## src/rtl/quad_pkg.sv

```systemverilog
// quad_pkg: shared types and helpers for the quadrature decoder.
//   qstate_t    - 2-bit encoder state {A,B}
//   step_e      - per-transition decode result
//   quad_decode - pure (prev,next) -> step_e Gray-code decoder
//   RES_X1/X4   - legal resolution settings
package quad_pkg;

  typedef logic [1:0] qstate_t;  // {A,B}

  typedef enum logic [1:0] {
    STEP_NONE,
    STEP_INC,
    STEP_DEC,
    STEP_ERR
  } step_e;

  localparam int RES_X1 = 1;
  localparam int RES_X4 = 4;

  // Forward (A leads B): 00->10->11->01->00. Reverse is the mirror.
  // Any transition flipping both bits at once is illegal.
  function automatic step_e quad_decode(input qstate_t prev, input qstate_t nxt);
    step_e r;
    r = STEP_NONE;
    case ({prev, nxt})
      4'b00_10, 4'b10_11, 4'b11_01, 4'b01_00: r = STEP_INC;
      4'b00_01, 4'b01_11, 4'b11_10, 4'b10_00: r = STEP_DEC;
      4'b00_11, 4'b11_00, 4'b01_10, 4'b10_01: r = STEP_ERR;
      default:                                r = STEP_NONE;
    endcase
    return r;
  endfunction

endpackage

```

## src/rtl/quad_channel.sv

```systemverilog
// quad_channel: one encoder channel.
//   Synchronises raw A/B, filters each on the shared sample tick, decodes
//   Gray-code transitions and keeps a wrapping/saturating signed count.
// Ports:
//   clk, rst      clock, synchronous active-high reset
//   i_tick        shared sample tick (one clk wide)
//   i_enc_a/b     raw asynchronous encoder inputs
//   i_clr         clear count and quarter accumulator
//   i_wrap        1: modulo count, 0: saturate at signed limits
//   i_err_clr     clear sticky error
//   o_cnt         signed position count
//   o_step        1-cycle pulse when o_cnt changes
//   o_dir         direction of last step (1 = up)
//   o_err         sticky illegal-transition flag
module quad_channel
  import quad_pkg::*;
#(
  parameter int CNT_W = 8,
  parameter int FILT  = 3,
  parameter int RES   = 4
) (
  input  logic             clk,
  input  logic             rst,
  input  logic             i_tick,
  input  logic             i_enc_a,
  input  logic             i_enc_b,
  input  logic             i_clr,
  input  logic             i_wrap,
  input  logic             i_err_clr,
  output logic [CNT_W-1:0] o_cnt,
  output logic             o_step,
  output logic             o_dir,
  output logic             o_err
);

  localparam int FW = (FILT < 2) ? 1 : $clog2(FILT + 1);
  localparam logic [FW-1:0]    FILT_M1 = FW'(FILT - 1);
  localparam logic [CNT_W-1:0] CNT_MAX = {1'b0, {(CNT_W-1){1'b1}}};
  localparam logic [CNT_W-1:0] CNT_MIN = {1'b1, {(CNT_W-1){1'b0}}};

  qstate_t              r_s1, r_s2;     // synchroniser stages
  qstate_t              r_filt;         // filtered {A,B}
  logic [1:0][FW-1:0]   r_fcnt;         // stability counters, [1]=A [0]=B
  logic                 r_init;         // first tick after reset seen
  step_e                r_evt;          // decoded transition, valid 1 cycle
  logic signed [2:0]    r_q;            // quarter accumulator, -3..+3
  logic [CNT_W-1:0]     r_cnt;
  logic                 r_step, r_dir, r_err;

  qstate_t              w_filt_nxt;
  logic [1:0][FW-1:0]   w_fcnt_nxt;
  logic                 w_inc, w_dec;
  logic signed [2:0]    w_q_nxt;
  logic                 w_up_ok, w_dn_ok;

  // Filter: a level must disagree on FILT consecutive ticks to be accepted.
  always_comb begin
    w_filt_nxt = r_filt;
    w_fcnt_nxt = r_fcnt;
    for (int k = 0; k < 2; k++) begin
      if (r_s2[k] != r_filt[k]) begin
        if (r_fcnt[k] == FILT_M1) begin
          w_filt_nxt[k] = ~r_filt[k];
          w_fcnt_nxt[k] = '0;
        end else begin
          w_fcnt_nxt[k] = r_fcnt[k] + 1'b1;
        end
      end else begin
        w_fcnt_nxt[k] = '0;
      end
    end
  end

  always_ff @(posedge clk) begin
    if (rst) begin
      r_s1   <= '0;
      r_s2   <= '0;
      r_filt <= '0;
      r_fcnt <= '0;
      r_init <= 1'b0;
      r_evt  <= STEP_NONE;
    end else begin
      r_s1  <= {i_enc_a, i_enc_b};
      r_s2  <= r_s1;
      r_evt <= STEP_NONE;
      if (i_tick) begin
        r_init <= 1'b1;
        if (!r_init) begin
          // Adopt whatever the pins show without decoding: the encoder may
          // rest in any state, and that must not look like an edge.
          r_filt <= r_s2;
          r_fcnt <= '0;
        end else begin
          r_filt <= w_filt_nxt;
          r_fcnt <= w_fcnt_nxt;
          r_evt  <= quad_decode(r_filt, w_filt_nxt);
        end
      end
    end
  end

  // Resolution: x4 counts every edge; x1 needs four same-direction edges,
  // and opposite edges unwind the accumulator so jitter cancels out.
  always_comb begin
    w_inc   = 1'b0;
    w_dec   = 1'b0;
    w_q_nxt = r_q;
    if (RES == RES_X4) begin
      w_inc = (r_evt == STEP_INC);
      w_dec = (r_evt == STEP_DEC);
    end else begin
      if (r_evt == STEP_INC) begin
        if (r_q == 3'sd3) begin
          w_inc   = 1'b1;
          w_q_nxt = '0;
        end else begin
          w_q_nxt = r_q + 3'sd1;
        end
      end else if (r_evt == STEP_DEC) begin
        if (r_q == -3'sd3) begin
          w_dec   = 1'b1;
          w_q_nxt = '0;
        end else begin
          w_q_nxt = r_q - 3'sd1;
        end
      end
    end
  end

  assign w_up_ok = i_wrap || (r_cnt != CNT_MAX);
  assign w_dn_ok = i_wrap || (r_cnt != CNT_MIN);

  always_ff @(posedge clk) begin
    if (rst) begin
      r_q    <= '0;
      r_cnt  <= '0;
      r_step <= 1'b0;
      r_dir  <= 1'b0;
      r_err  <= 1'b0;
    end else begin
      r_step <= 1'b0;
      // A fresh illegal transition wins over a simultaneous clear.
      r_err  <= (r_err & ~i_err_clr) | (r_evt == STEP_ERR);
      if (i_clr) begin
        r_cnt <= '0;
        r_q   <= '0;
      end else begin
        r_q <= w_q_nxt;
        if (w_inc && w_up_ok) begin
          r_cnt  <= r_cnt + 1'b1;
          r_step <= 1'b1;
          r_dir  <= 1'b1;
        end else if (w_dec && w_dn_ok) begin
          r_cnt  <= r_cnt - 1'b1;
          r_step <= 1'b1;
          r_dir  <= 1'b0;
        end
      end
    end
  end

  assign o_cnt  = r_cnt;
  assign o_step = r_step;
  assign o_dir  = r_dir;
  assign o_err  = r_err;

endmodule

```

## src/rtl/quad_decoder.sv

```systemverilog
// quad_decoder: N_CH independent quadrature decoders sharing one sample tick.
// Ports:
//   clk, rst    clock, synchronous active-high reset
//   enc_a/b     raw encoder inputs, one bit per channel
//   clr         per-channel count/accumulator clear
//   wrap        1: counts wrap, 0: counts saturate
//   err_clr     per-channel sticky error clear
//   cnt         packed counts, channel i at [i*CNT_W +: CNT_W]
//   step/dir/err per-channel step pulse, last direction, sticky error
module quad_decoder
  import quad_pkg::*;
#(
  parameter int N_CH  = 2,
  parameter int CNT_W = 8,
  parameter int DIV   = 100_000,
  parameter int FILT  = 3,
  parameter int RES   = 4
) (
  input  logic                  clk,
  input  logic                  rst,
  input  logic [N_CH-1:0]       enc_a,
  input  logic [N_CH-1:0]       enc_b,
  input  logic [N_CH-1:0]       clr,
  input  logic                  wrap,
  input  logic [N_CH-1:0]       err_clr,
  output logic [N_CH*CNT_W-1:0] cnt,
  output logic [N_CH-1:0]       step,
  output logic [N_CH-1:0]       dir,
  output logic [N_CH-1:0]       err
);

  localparam int DW      = $clog2(DIV);
  // Anything other than x1 decodes at full x4 resolution.
  localparam int RES_EFF = (RES == RES_X1) ? RES_X1 : RES_X4;

  logic [DW-1:0] r_div;
  logic          w_tick;

  assign w_tick = (r_div == DW'(DIV - 1));

  always_ff @(posedge clk) begin
    if (rst)         r_div <= '0;
    else if (w_tick) r_div <= '0;
    else             r_div <= r_div + 1'b1;
  end

  for (genvar g = 0; g < N_CH; g++) begin : g_ch
    quad_channel #(
      .CNT_W (CNT_W),
      .FILT  (FILT),
      .RES   (RES_EFF)
    ) u_ch (
      .clk       (clk),
      .rst       (rst),
      .i_tick    (w_tick),
      .i_enc_a   (enc_a[g]),
      .i_enc_b   (enc_b[g]),
      .i_clr     (clr[g]),
      .i_wrap    (wrap),
      .i_err_clr (err_clr[g]),
      .o_cnt     (cnt[g*CNT_W +: CNT_W]),
      .o_step    (step[g]),
      .o_dir     (dir[g]),
      .o_err     (err[g])
    );
  end

endmodule

```

## config.mk

```make
export PLATFORM = asap7
export DESIGN_NAME = quad_decoder
export DESIGN_NICKNAME = d
export VERILOG_FILES = /design/src/rtl/quad_pkg.sv /design/src/rtl/quad_channel.sv /design/src/rtl/quad_decoder.sv
export SDC_FILE = /design/constraint.sdc
export NUM_CORES = 1
export LEC_CHECK = 0
export ABC_AREA = 1
export BUFFER_PORTS_ARGS = -buffer_cell BUFx2_ASAP7_75t_R
export CELL_PAD_IN_SITES_DETAIL_PLACEMENT = 1
export CELL_PAD_IN_SITES_GLOBAL_PLACEMENT = 1
export CORE_ASPECT_RATIO = 1.2
export CORE_UTILIZATION = 50
export CORNER = TC
export DETAILED_ROUTE_END_ITERATION = 8
export PLACE_DENSITY_LB_ADDON = 0.05
export SYNTH_ARGS = -nofsm -noshare
export SYNTH_HDL_FRONTEND = slang
export SYNTH_SLANG_ARGS = --single-unit
```

## constraint.sdc

```tcl
# times in ps, capacitances in fF
create_clock -name clk -period 470 [get_ports clk]
set_clock_uncertainty 10 [all_clocks]
set_input_delay 23.5 -clock clk [delete_from_list [all_inputs] [get_ports clk]]
set_output_delay 23.5 -clock clk [all_outputs]
set_load 0.5 [all_outputs]
```

==> impl_metrics.yaml, run 1 <==
synthesis:
  ys.flop_type: "DFFHQNx1"
  ys_warn_count: 1
  netlist.area_leader.share_pct: 35.6
  avgSynthCellArea_um2: 0.121
  yosys-top-cells-area: "DFFHQNx1, NAND2x1, NOR2x1"
  synthTopCellsByCount: "INVx1, DFFHQNx1, NAND2x1, NOR2x1, AND3x1"
  synth_fp_nets: 447
  yosysTopAreaCell: "DFFHQNx1"
  postSynthCellCount: 434
  synth_most_common_cell: "INVx1"
  ys_seq_elements: 64
  syn_area_um2: 52.5
  ys_seq_area_share_pct: 35.6
  synthDistinctLibCells: 36
  async_flop_share_pct: 0
power:
  switching_share_pct: 21.7
  p_int_uw: 232
  p_leak_uw: 0.0579
  seqPwrFrac_pct: 55.0
  power.density_nw_per_um2: 4980
  switching_power_uw: 64.2
  peakVddDrop_v: 0.00168
  power_frac_comb_pct: 3.9
  pwr-share-clk_pct: 41.1
placed_design:
  placed_area_um2: 56.4
  hpwl_um: 734
  gp_congestion: 0.529
  pre_cts_ws_ps: 127
  port_buffers: 32
sta:
  setup_violations: 0
  rsz0062_at_grt: "false"
  slew_violations: 0
  finalHoldViolCount: 0
  period_share_pct: 72.2
  worstMarginPinSlew_ps: 116
  setup_tns_ps: 0
  fin_hold_ws_ps: 3.30
  setup_slack_ps: 130
  slew_headroom_pct: 63.6
  timing.fmax_ghz: 2.94
  min_period_ps: 340
floorplan:
  die_h_um: 13.2
  initial_core_util_pct: 51.0
  core_um2: 103
  die_w_um: 11.4
  die-area_um2: 150
  pin_count: 33
  num_rows: 41
critical_path:
  cp-start-kind: "register"
  worstSetupPathType: "register to register"
  arrival_ps: 378
  crit_path_max_fanout: 8
  endpoint_kind: "register"
  required_ps: 508
detailed_routing:
  drt-wirelength-per-cell_um: 1.67
  drt_wl_total_um: 952
  ant_nets: 0
  firstDrtPassIters: 2
  drt_iter0_drc: 80
  drc: 0
  routed-via-count: 3521
  detail_route.vias_per_cell: 6.17
flow_run:
  drv_cap: 0
global_route:
  grt_usage_pct: 8.40
  grt_overflow_total: 0
  grt_pass1_wl_um: 1620
  grt_pass1_vias: 3567
  grt_max_degree: 18
cts:
  cts_tree: "built"
  cts.sink_count: 64
  h-tree-depth: 3
  clk_pin_slew_ps: 22
  cts_inserted_buffers: 9
  cts-root-buf: "BUFx4"
  cts_buffer_depth: 2
  cts_resized: 0
  clock_latency_ps: 62
run_status:
  status: "finished, final reports clean"
layout:
  drive_gt1_share_pct: 28.2
  fin_util_pct: 57.8
  diodes: 0
  final_area_um2: 59.5
  area_growth_pct: 13.4
  fin_nets: 497
hold_path:
  hold_class: "input port to register"
cell families after synthesis:
| group | Yosys count | synth area share (%) |
|---|---|---|
| compound gates | 88 | 18.2 |
| flops | 64 | 35.6 |
| xor+xnor | 22 | 6.78 |
| fa+ha+maj | 2 | 0.778 |
| simple gates | 164 | 29.8 |
| buf+inv | 94 | 8.84 |
through the flow:
| step | power (uW) | instances |
|---|---|---|
| 3_5_place_dp | 179 | 537 |
| 3_3_place_gp | 178 | 537 |
| 6_report | 296 | 571 |
| 5_1_grt | 306 | 571 |
| 2_1_floorplan | 176 | 434 |
| 4_1_cts | 298 | 569 |
placed cells by master (no fill, tap or decap), drive strengths merged:
master	instances
OR4	5
OAI22	2
NAND3	6
FA	2
AND5	3
OA211	5
AND4	5
XOR2	17
XNOR2	5
AND3	28
NAND2	41
AO21	25
AO22	7
AO32	8
BUF	66
OR3	13
NOR2	43
NOR3	2
OA21	12
OAI21	10
OR2	2
AND2	16
INV	83
AOI21	19
DFFHQN	64
path summary, 6_finish.rpt:
check | start | end | slack [ps] | depth (start not counted)
worst max-delay path | g_ch[1].u_ch.o_cnt[2] | g_ch[1].u_ch.o_cnt[6] | 130 | 10
worst min-delay path | rst | g_ch[1].u_ch.r_filt[0] | 3 | 4
worst max register to register | g_ch[1].u_ch.o_cnt[2] | g_ch[1].u_ch.o_cnt[6] | 130 | 10
worst min register to register | g_ch[1].u_ch.r_s1[1] | g_ch[1].u_ch.r_s2[1] | 38 | 1
what timing repair did:
action / 4_1_cts / 5_1_grt
setup endpoints to repair: 0 / 0
endpoints found under the hold margin: 16 / 2
setup buffers: 0 / 0
hold buffers: 16 / 2
worst max-delay path: stages, from the launching register on:
cell and delay [ps]:
DFFHQNx1 69, NOR2x1 26, NAND3x1 24, OAI21x1 35, FAx1 49, AO21x1 32
NOR2x1 16, AOI21x1 16, XNOR2x1 24, NAND2x1 11, AOI21x1 12
final cells by class:
cell class	instances	area (um^2)
fillers	801	43.3
multi-input cells	276	29.2
flip-flops and latches	64	18.7
inverters	82	3.75
repair buffers	51	3.73
well taps	82	2.39
clock buffers	15	1.71
clock inverters	1	0.0729
layer usage:
metal / share of wire, % / global-route usage [%] / wire length, um
M2: 39 / 17.9 / 367
M3: 54 / 18.0 / 512
M4: 5.3 / 2.23 / 50
M5: 2.2 / 2.62 / 21
M6: 0 / 0 / 0
M7: 0 / 0 / 0
power groups by stage:
stage | Clock [uW] | Sequential (uW) | Combinational (uW)
2_1_floorplan | 0 | 169 | 6.59
3_3_place_gp | 0 | 169 | 9.03
3_5_place_dp | 0 | 169 | 9.04
4_1_cts | 124 | 163 | 11.4
5_1_grt | 131 | 163 | 12.3
6_report | 122 | 163 | 11.6
flip-flops by register name (all words and copies together) (netlist names):
| name | flops |
|---|---|
| g_ch.u_ch.o_cnt | 16 |
| g_ch.u_ch.o_dir | 2 |
| g_ch.u_ch.o_err | 2 |
| g_ch.u_ch.o_step | 2 |
| g_ch.u_ch.r_evt | 4 |
| g_ch.u_ch.r_fcnt | 8 |
| g_ch.u_ch.r_filt | 4 |
| g_ch.u_ch.r_init | 1 |
| g_ch.u_ch.r_s1 | 4 |
| g_ch.u_ch.r_s2 | 4 |
| r_div | 17 |
Note: power is estimated with default switching activity, not from simulation.
==> run 2: changes to the inputs <==
- CORE_UTILIZATION: 50 -> 47
- clock period: 470 -> 345 ps (I/O delays scaled with it)
==> impl_metrics.yaml, run 2 (same netlist as run 1, synthesis figures left out) <==
run_status:
  status: "finished, final reports clean"
power:
  p_leak_uw: 0.0618
  power.density_nw_per_um2: 7270
  peakVddDrop_v: 0.00331
  total_power_uw: 447
cts:
  cts_tree: "built"
  cts_setup_buffers: 0
  clock_latency_ps: 64
  cts-root-buf: "BUFx4"
  cts_buffer_depth: 2
  cts.sink_count: 64
  cts_inserted_buffers: 9
  h-tree-depth: 3
  clk_pin_slew_ps: 24
sta:
  slew_violations: 0
  setup_violations: 0
  rsz0062_at_grt: "false"
  timing.fmax_ghz: 3.09
  setup_tns_ps: 0
  slew_headroom_pct: 68.4
  finalHoldViolCount: 0
  min_period_ps: 324
  worstMarginPinSlew_ps: 101
  period_share_pct: 93.9
layout:
  area_growth_pct: 17.2
  finalNonFillerCells: 590
  fin_util_pct: 56.4
  top_register: "r_div"
  largest_reg_flops: 17
  most-common-layout-cells: "INVx1, DFFHQNx1, BUFx2"
  drive_gt1_share_pct: 30.6
  fin_nets: 514
  mostFrequentLayoutCell: "INVx1"
  diodes: 0
detailed_routing:
  ant_nets: 0
  routed-via-count: 3613
  drt-wirelength-per-cell_um: 1.65
  firstDrtPassIters: 3
  drt_iter0_drc: 70
  drt_wl_total_um: 972
  detail_route.vias_per_cell: 6.12
  drc: 0
critical_path:
  slowest_stage: "DFFHQNx1"
  cp-start-kind: "register"
  worstSetupPathType: "register to register"
  arrival_ps: 365
  required_ps: 386
  cp_cell_sequence: "NOR2x1, NAND3x1, OAI21x1, FAx1, INVx1, AND3x1, AO21x1, XOR2x2, AOI21x1"
  endpoint_kind: "register"
  slowest_delay_ps: 66
  r2r_cells: 9
  crit_path_max_fanout: 10
hold_path:
  min_path_cells: 5
  hold_class: "input port to register"
placed_design:
  hpwl_um: 752
  port_buffers: 32
  dp.cells: 551
  gp_congestion: 0.519
floorplan:
  core_um2: 109
  die_w_um: 11.6
  num_rows: 42
  initial_core_util_pct: 48.1
  pin_count: 33
  die_h_um: 13.6
  die-area_um2: 158
global_route:
  grt_usage_pct: 8.06
  grt_pass1_wl_um: 1640
  grt_max_degree: 14
  grt_pass1_vias: 3714
  grt_overflow_total: 0
flow_run:
  drv_cap: 0
-- run 2: path summary, 6_finish.rpt --
kind / end / startpoint / slack, ps
max: g_ch[0].u_ch.o_cnt[4] / g_ch[0].u_ch.o_cnt[1] / 21
min: g_ch[1].u_ch.o_dir / clr[1] / 3
max reg2reg: g_ch[0].u_ch.o_cnt[4] / g_ch[0].u_ch.o_cnt[1] / 21
min reg2reg: g_ch[1].u_ch.r_s2[0] / g_ch[1].u_ch.r_s1[0] / 37
-- run 2: area by class of cell --
type / count / area, um^2
fill: 824 / 47.5
clock inverter: 5 / 0.510
timing repair buffer: 68 / 5.15
multi-input combinational: 276 / 29.2
clock buffer: 11 / 1.79
sequential: 64 / 18.7
inverter: 82 / 3.75
tap: 84 / 2.45
-- run 2: timing repair --
| item | in CTS | in global routing |
|---|---|---|
| hold endpoints to repair | 18 | 0 |
| hold buffers | 23 | 0 |
| resized for setup | 0 | 0 |
-- run 2: report_power, final --
group	total [uW]	switching, uW	internal [uW]
registers	221	1.64	220
logic	16.5	8.34	8.15
clock network	209	95.4	113
-- run 2: per-stage QoR --
stage	worst slack [ps]	cell area (um^2)	hold slack, ps
floorplan	19.9	52.5	14.3
global placement	23.4	57.5	31.0
detailed placement	19.8	57.5	31.2
CTS	19.6	61.5	2.66
global route	6.01	61.5	2.88
finish	21.0	61.5	2.61
-- run 2: per-layer routing --
layer  routed length, um  GRT usage [%]  vias to the layer above
M7                     0              0                        -
M6                     0              0                        0
M5                    33           2.86                        0
M4                    40           1.75                       37
M3                   508           17.6                       90
M2                   388           16.8                     1951
M1                     -              -                     1535
-- run 2: worst max-delay path, delay by kind of cell, from the launching register on --
kind,cells,cell delay [ps]
AOI/OAI and AO/OA,3,82
xor gates and xnor gates,1,28
adders and majority gates,1,35
buffers and inverters,1,22
DFF,1,66
and+or+nand+nor,3,68
==> run 3: changes to the inputs <==
- CORE_UTILIZATION: 47 -> 43
- HOLD_SLACK_MARGIN: default -> 5.0
- clock period: 345 -> 290 ps (I/O delays scaled with it)
==> impl_metrics.yaml, run 3 (same netlist as run 1, synthesis figures left out) <==
run_status:
  status: "finished, violations left"
  violations: "negative setup slack"
sta:
  finalHoldViolCount: 0
  worstMarginPinSlew_ps: 66.1
  slew_headroom_pct: 79.3
  rsz0062_at_grt: "true"
  min_period_ps: 301
  slew_violations: 0
  setup_tns_ps: -35.8
  setup_violations: 5
  timing.fmax_ghz: 3.32
  period_share_pct: 104
  setup_slack_ps: -11.2
  fin_hold_ws_ps: 7.76
placed_design:
  gp_congestion: 0.508
  port_buffers: 32
  placed_area_um2: 62.5
  pre_cts_ws_ps: -16.2
  hpwl_um: 829
power:
  switching_share_pct: 27.5
  peakVddDrop_v: 0.00221
  p_int_uw: 344
  p_leak_uw: 0.0757
  switching_power_uw: 130
  power.density_nw_per_um2: 7010
  pwr-share-clk_pct: 39.5
  power_frac_comb_pct: 5.0
  total_power_uw: 474
  seqPwrFrac_pct: 55.5
global_route:
  grt_max_degree: 14
  grt_pass1_wl_um: 1790
  grt_overflow_total: 0
  grt_pass1_vias: 4054
  grt_usage_pct: 8.09
detailed_routing:
  detail_route.vias_per_cell: 5.95
  wl_m2_um: 424
  wl_m4_um: 41
  firstDrtPassIters: 2
  drt_wl_total_um: 1080
  drc: 0
  drt-wirelength-per-cell_um: 1.63
  routed-via-count: 3948
  drt_iter0_drc: 77
  ant_nets: 0
  m3_length_um: 588
critical_path:
  required_ps: 331
  slowest_delay_ps: 69
  arrival_ps: 342
  cp-start-kind: "register"
  worstSetupPathType: "register to register"
  crit_path_max_fanout: 6
  cp_cell_sequence: "INVx5, NOR2x2, NAND3x1, OAI21x1, BUFx6f, XOR2x2, INVx2, NOR2x1, AOI21x1, XNOR2x1, NAND2x1, AOI21x1"
  crit_buf_inv: 3
  slowest_stage: "DFFHQNx1"
  endpoint_kind: "register"
  crit_family: "flip-flops"
  cpMostUsedCell: "AOI21x1"
floorplan:
  num_rows: 44
  die-area_um2: 170
  pin_count: 33
  initial_core_util_pct: 44.0
  die_w_um: 12.1
  core_um2: 119
  die_h_um: 14.1
layout:
  fin_nets: 583
  fill_cells: 931
  final_area_um2: 67.7
  seqCellArea_um2: 18.7
  most-common-layout-cells: "BUFx3, INVx1, DFFHQNx1"
  largest_reg_flops: 17
  multi_input_area_um2: 29.6
  top_register: "r_div"
  diodes: 0
  mostFrequentLayoutCell: "BUFx3"
  drive_gt1_share_pct: 40.5
  area_growth_pct: 29.0
cts:
  cts-root-buf: "BUFx4"
  h-tree-depth: 3
  clk_pin_slew_ps: 26
  cts_inserted_buffers: 9
  clock_latency_ps: 65
  cts.sink_count: 64
  cts_buffer_depth: 2
  cts_tree: "built"
flow_run:
  drv_cap: 0
hold_path:
  hold_class: "input port to register"
==> run 3: cell type report <==
type | instances | area share (%)
multi-input cells | 276 | 43.7
repair buffers | 137 | 16.9
well taps | 88 | 3.79
inverters | 82 | 5.65
flip-flops and latches | 64 | 27.6
clock buffers | 9 | 1.36
clock inverters | 7 | 1.01
==> run 3: through the flow <==
step	instances	utilization [%]
floorplan	434	-
global placement	606	52.4
detailed placement	606	52.4
CTS	654	55.8
global route	663	56.7
finish	663	56.7
==> run 3: per-layer routing <==
layer | GRT usage [%] | share of wire [%]
M2 | 16.0 | 39
M3 | 18.5 | 54
M4 | 2.02 | 3.8
M5 | 2.34 | 2.5
M6 | 0 | 0
M7 | 0 | 0
==> run 3: worst min-delay path, delay by kind of cell <==
family,cells,cell delay [ps]
simple gates,1,18
buf+inv,4,66
==> run 3: power by group through the flow <==
stage	clock (uW)	combinational (uW)	sequential, uW
global placement	0	16.6	275
global route	199	24.8	263
floorplan	0	10.7	274
finish	187	23.5	263
CTS	190	22.9	263
detailed placement	0	16.7	275
==> run 3: timing repair <==
action / in CTS / in global routing
setup buffers: 6 / 10
endpoints found under the setup margin: 20 / 16
pin swaps: 14 / 15
hold buffers: 26 / 0
endpoints found under the hold margin: 20 / 0
gates resized for setup: 2 / 8
==> run 3: final timing paths <==
check	endpoint	startpoint	cells past startpoint	slack, ps
setup reg to reg	g_ch[1].u_ch.o_cnt[6]	g_ch[1].u_ch.o_cnt[7]	12	-11
hold / removal	g_ch[0].u_ch.r_s1[0]	enc_b[0]	5	8
setup / recovery	g_ch[1].u_ch.o_cnt[6]	g_ch[1].u_ch.o_cnt[7]	12	-11
hold reg to reg	g_ch[1].u_ch.r_s2[0]	g_ch[1].u_ch.r_s1[0]	1	39
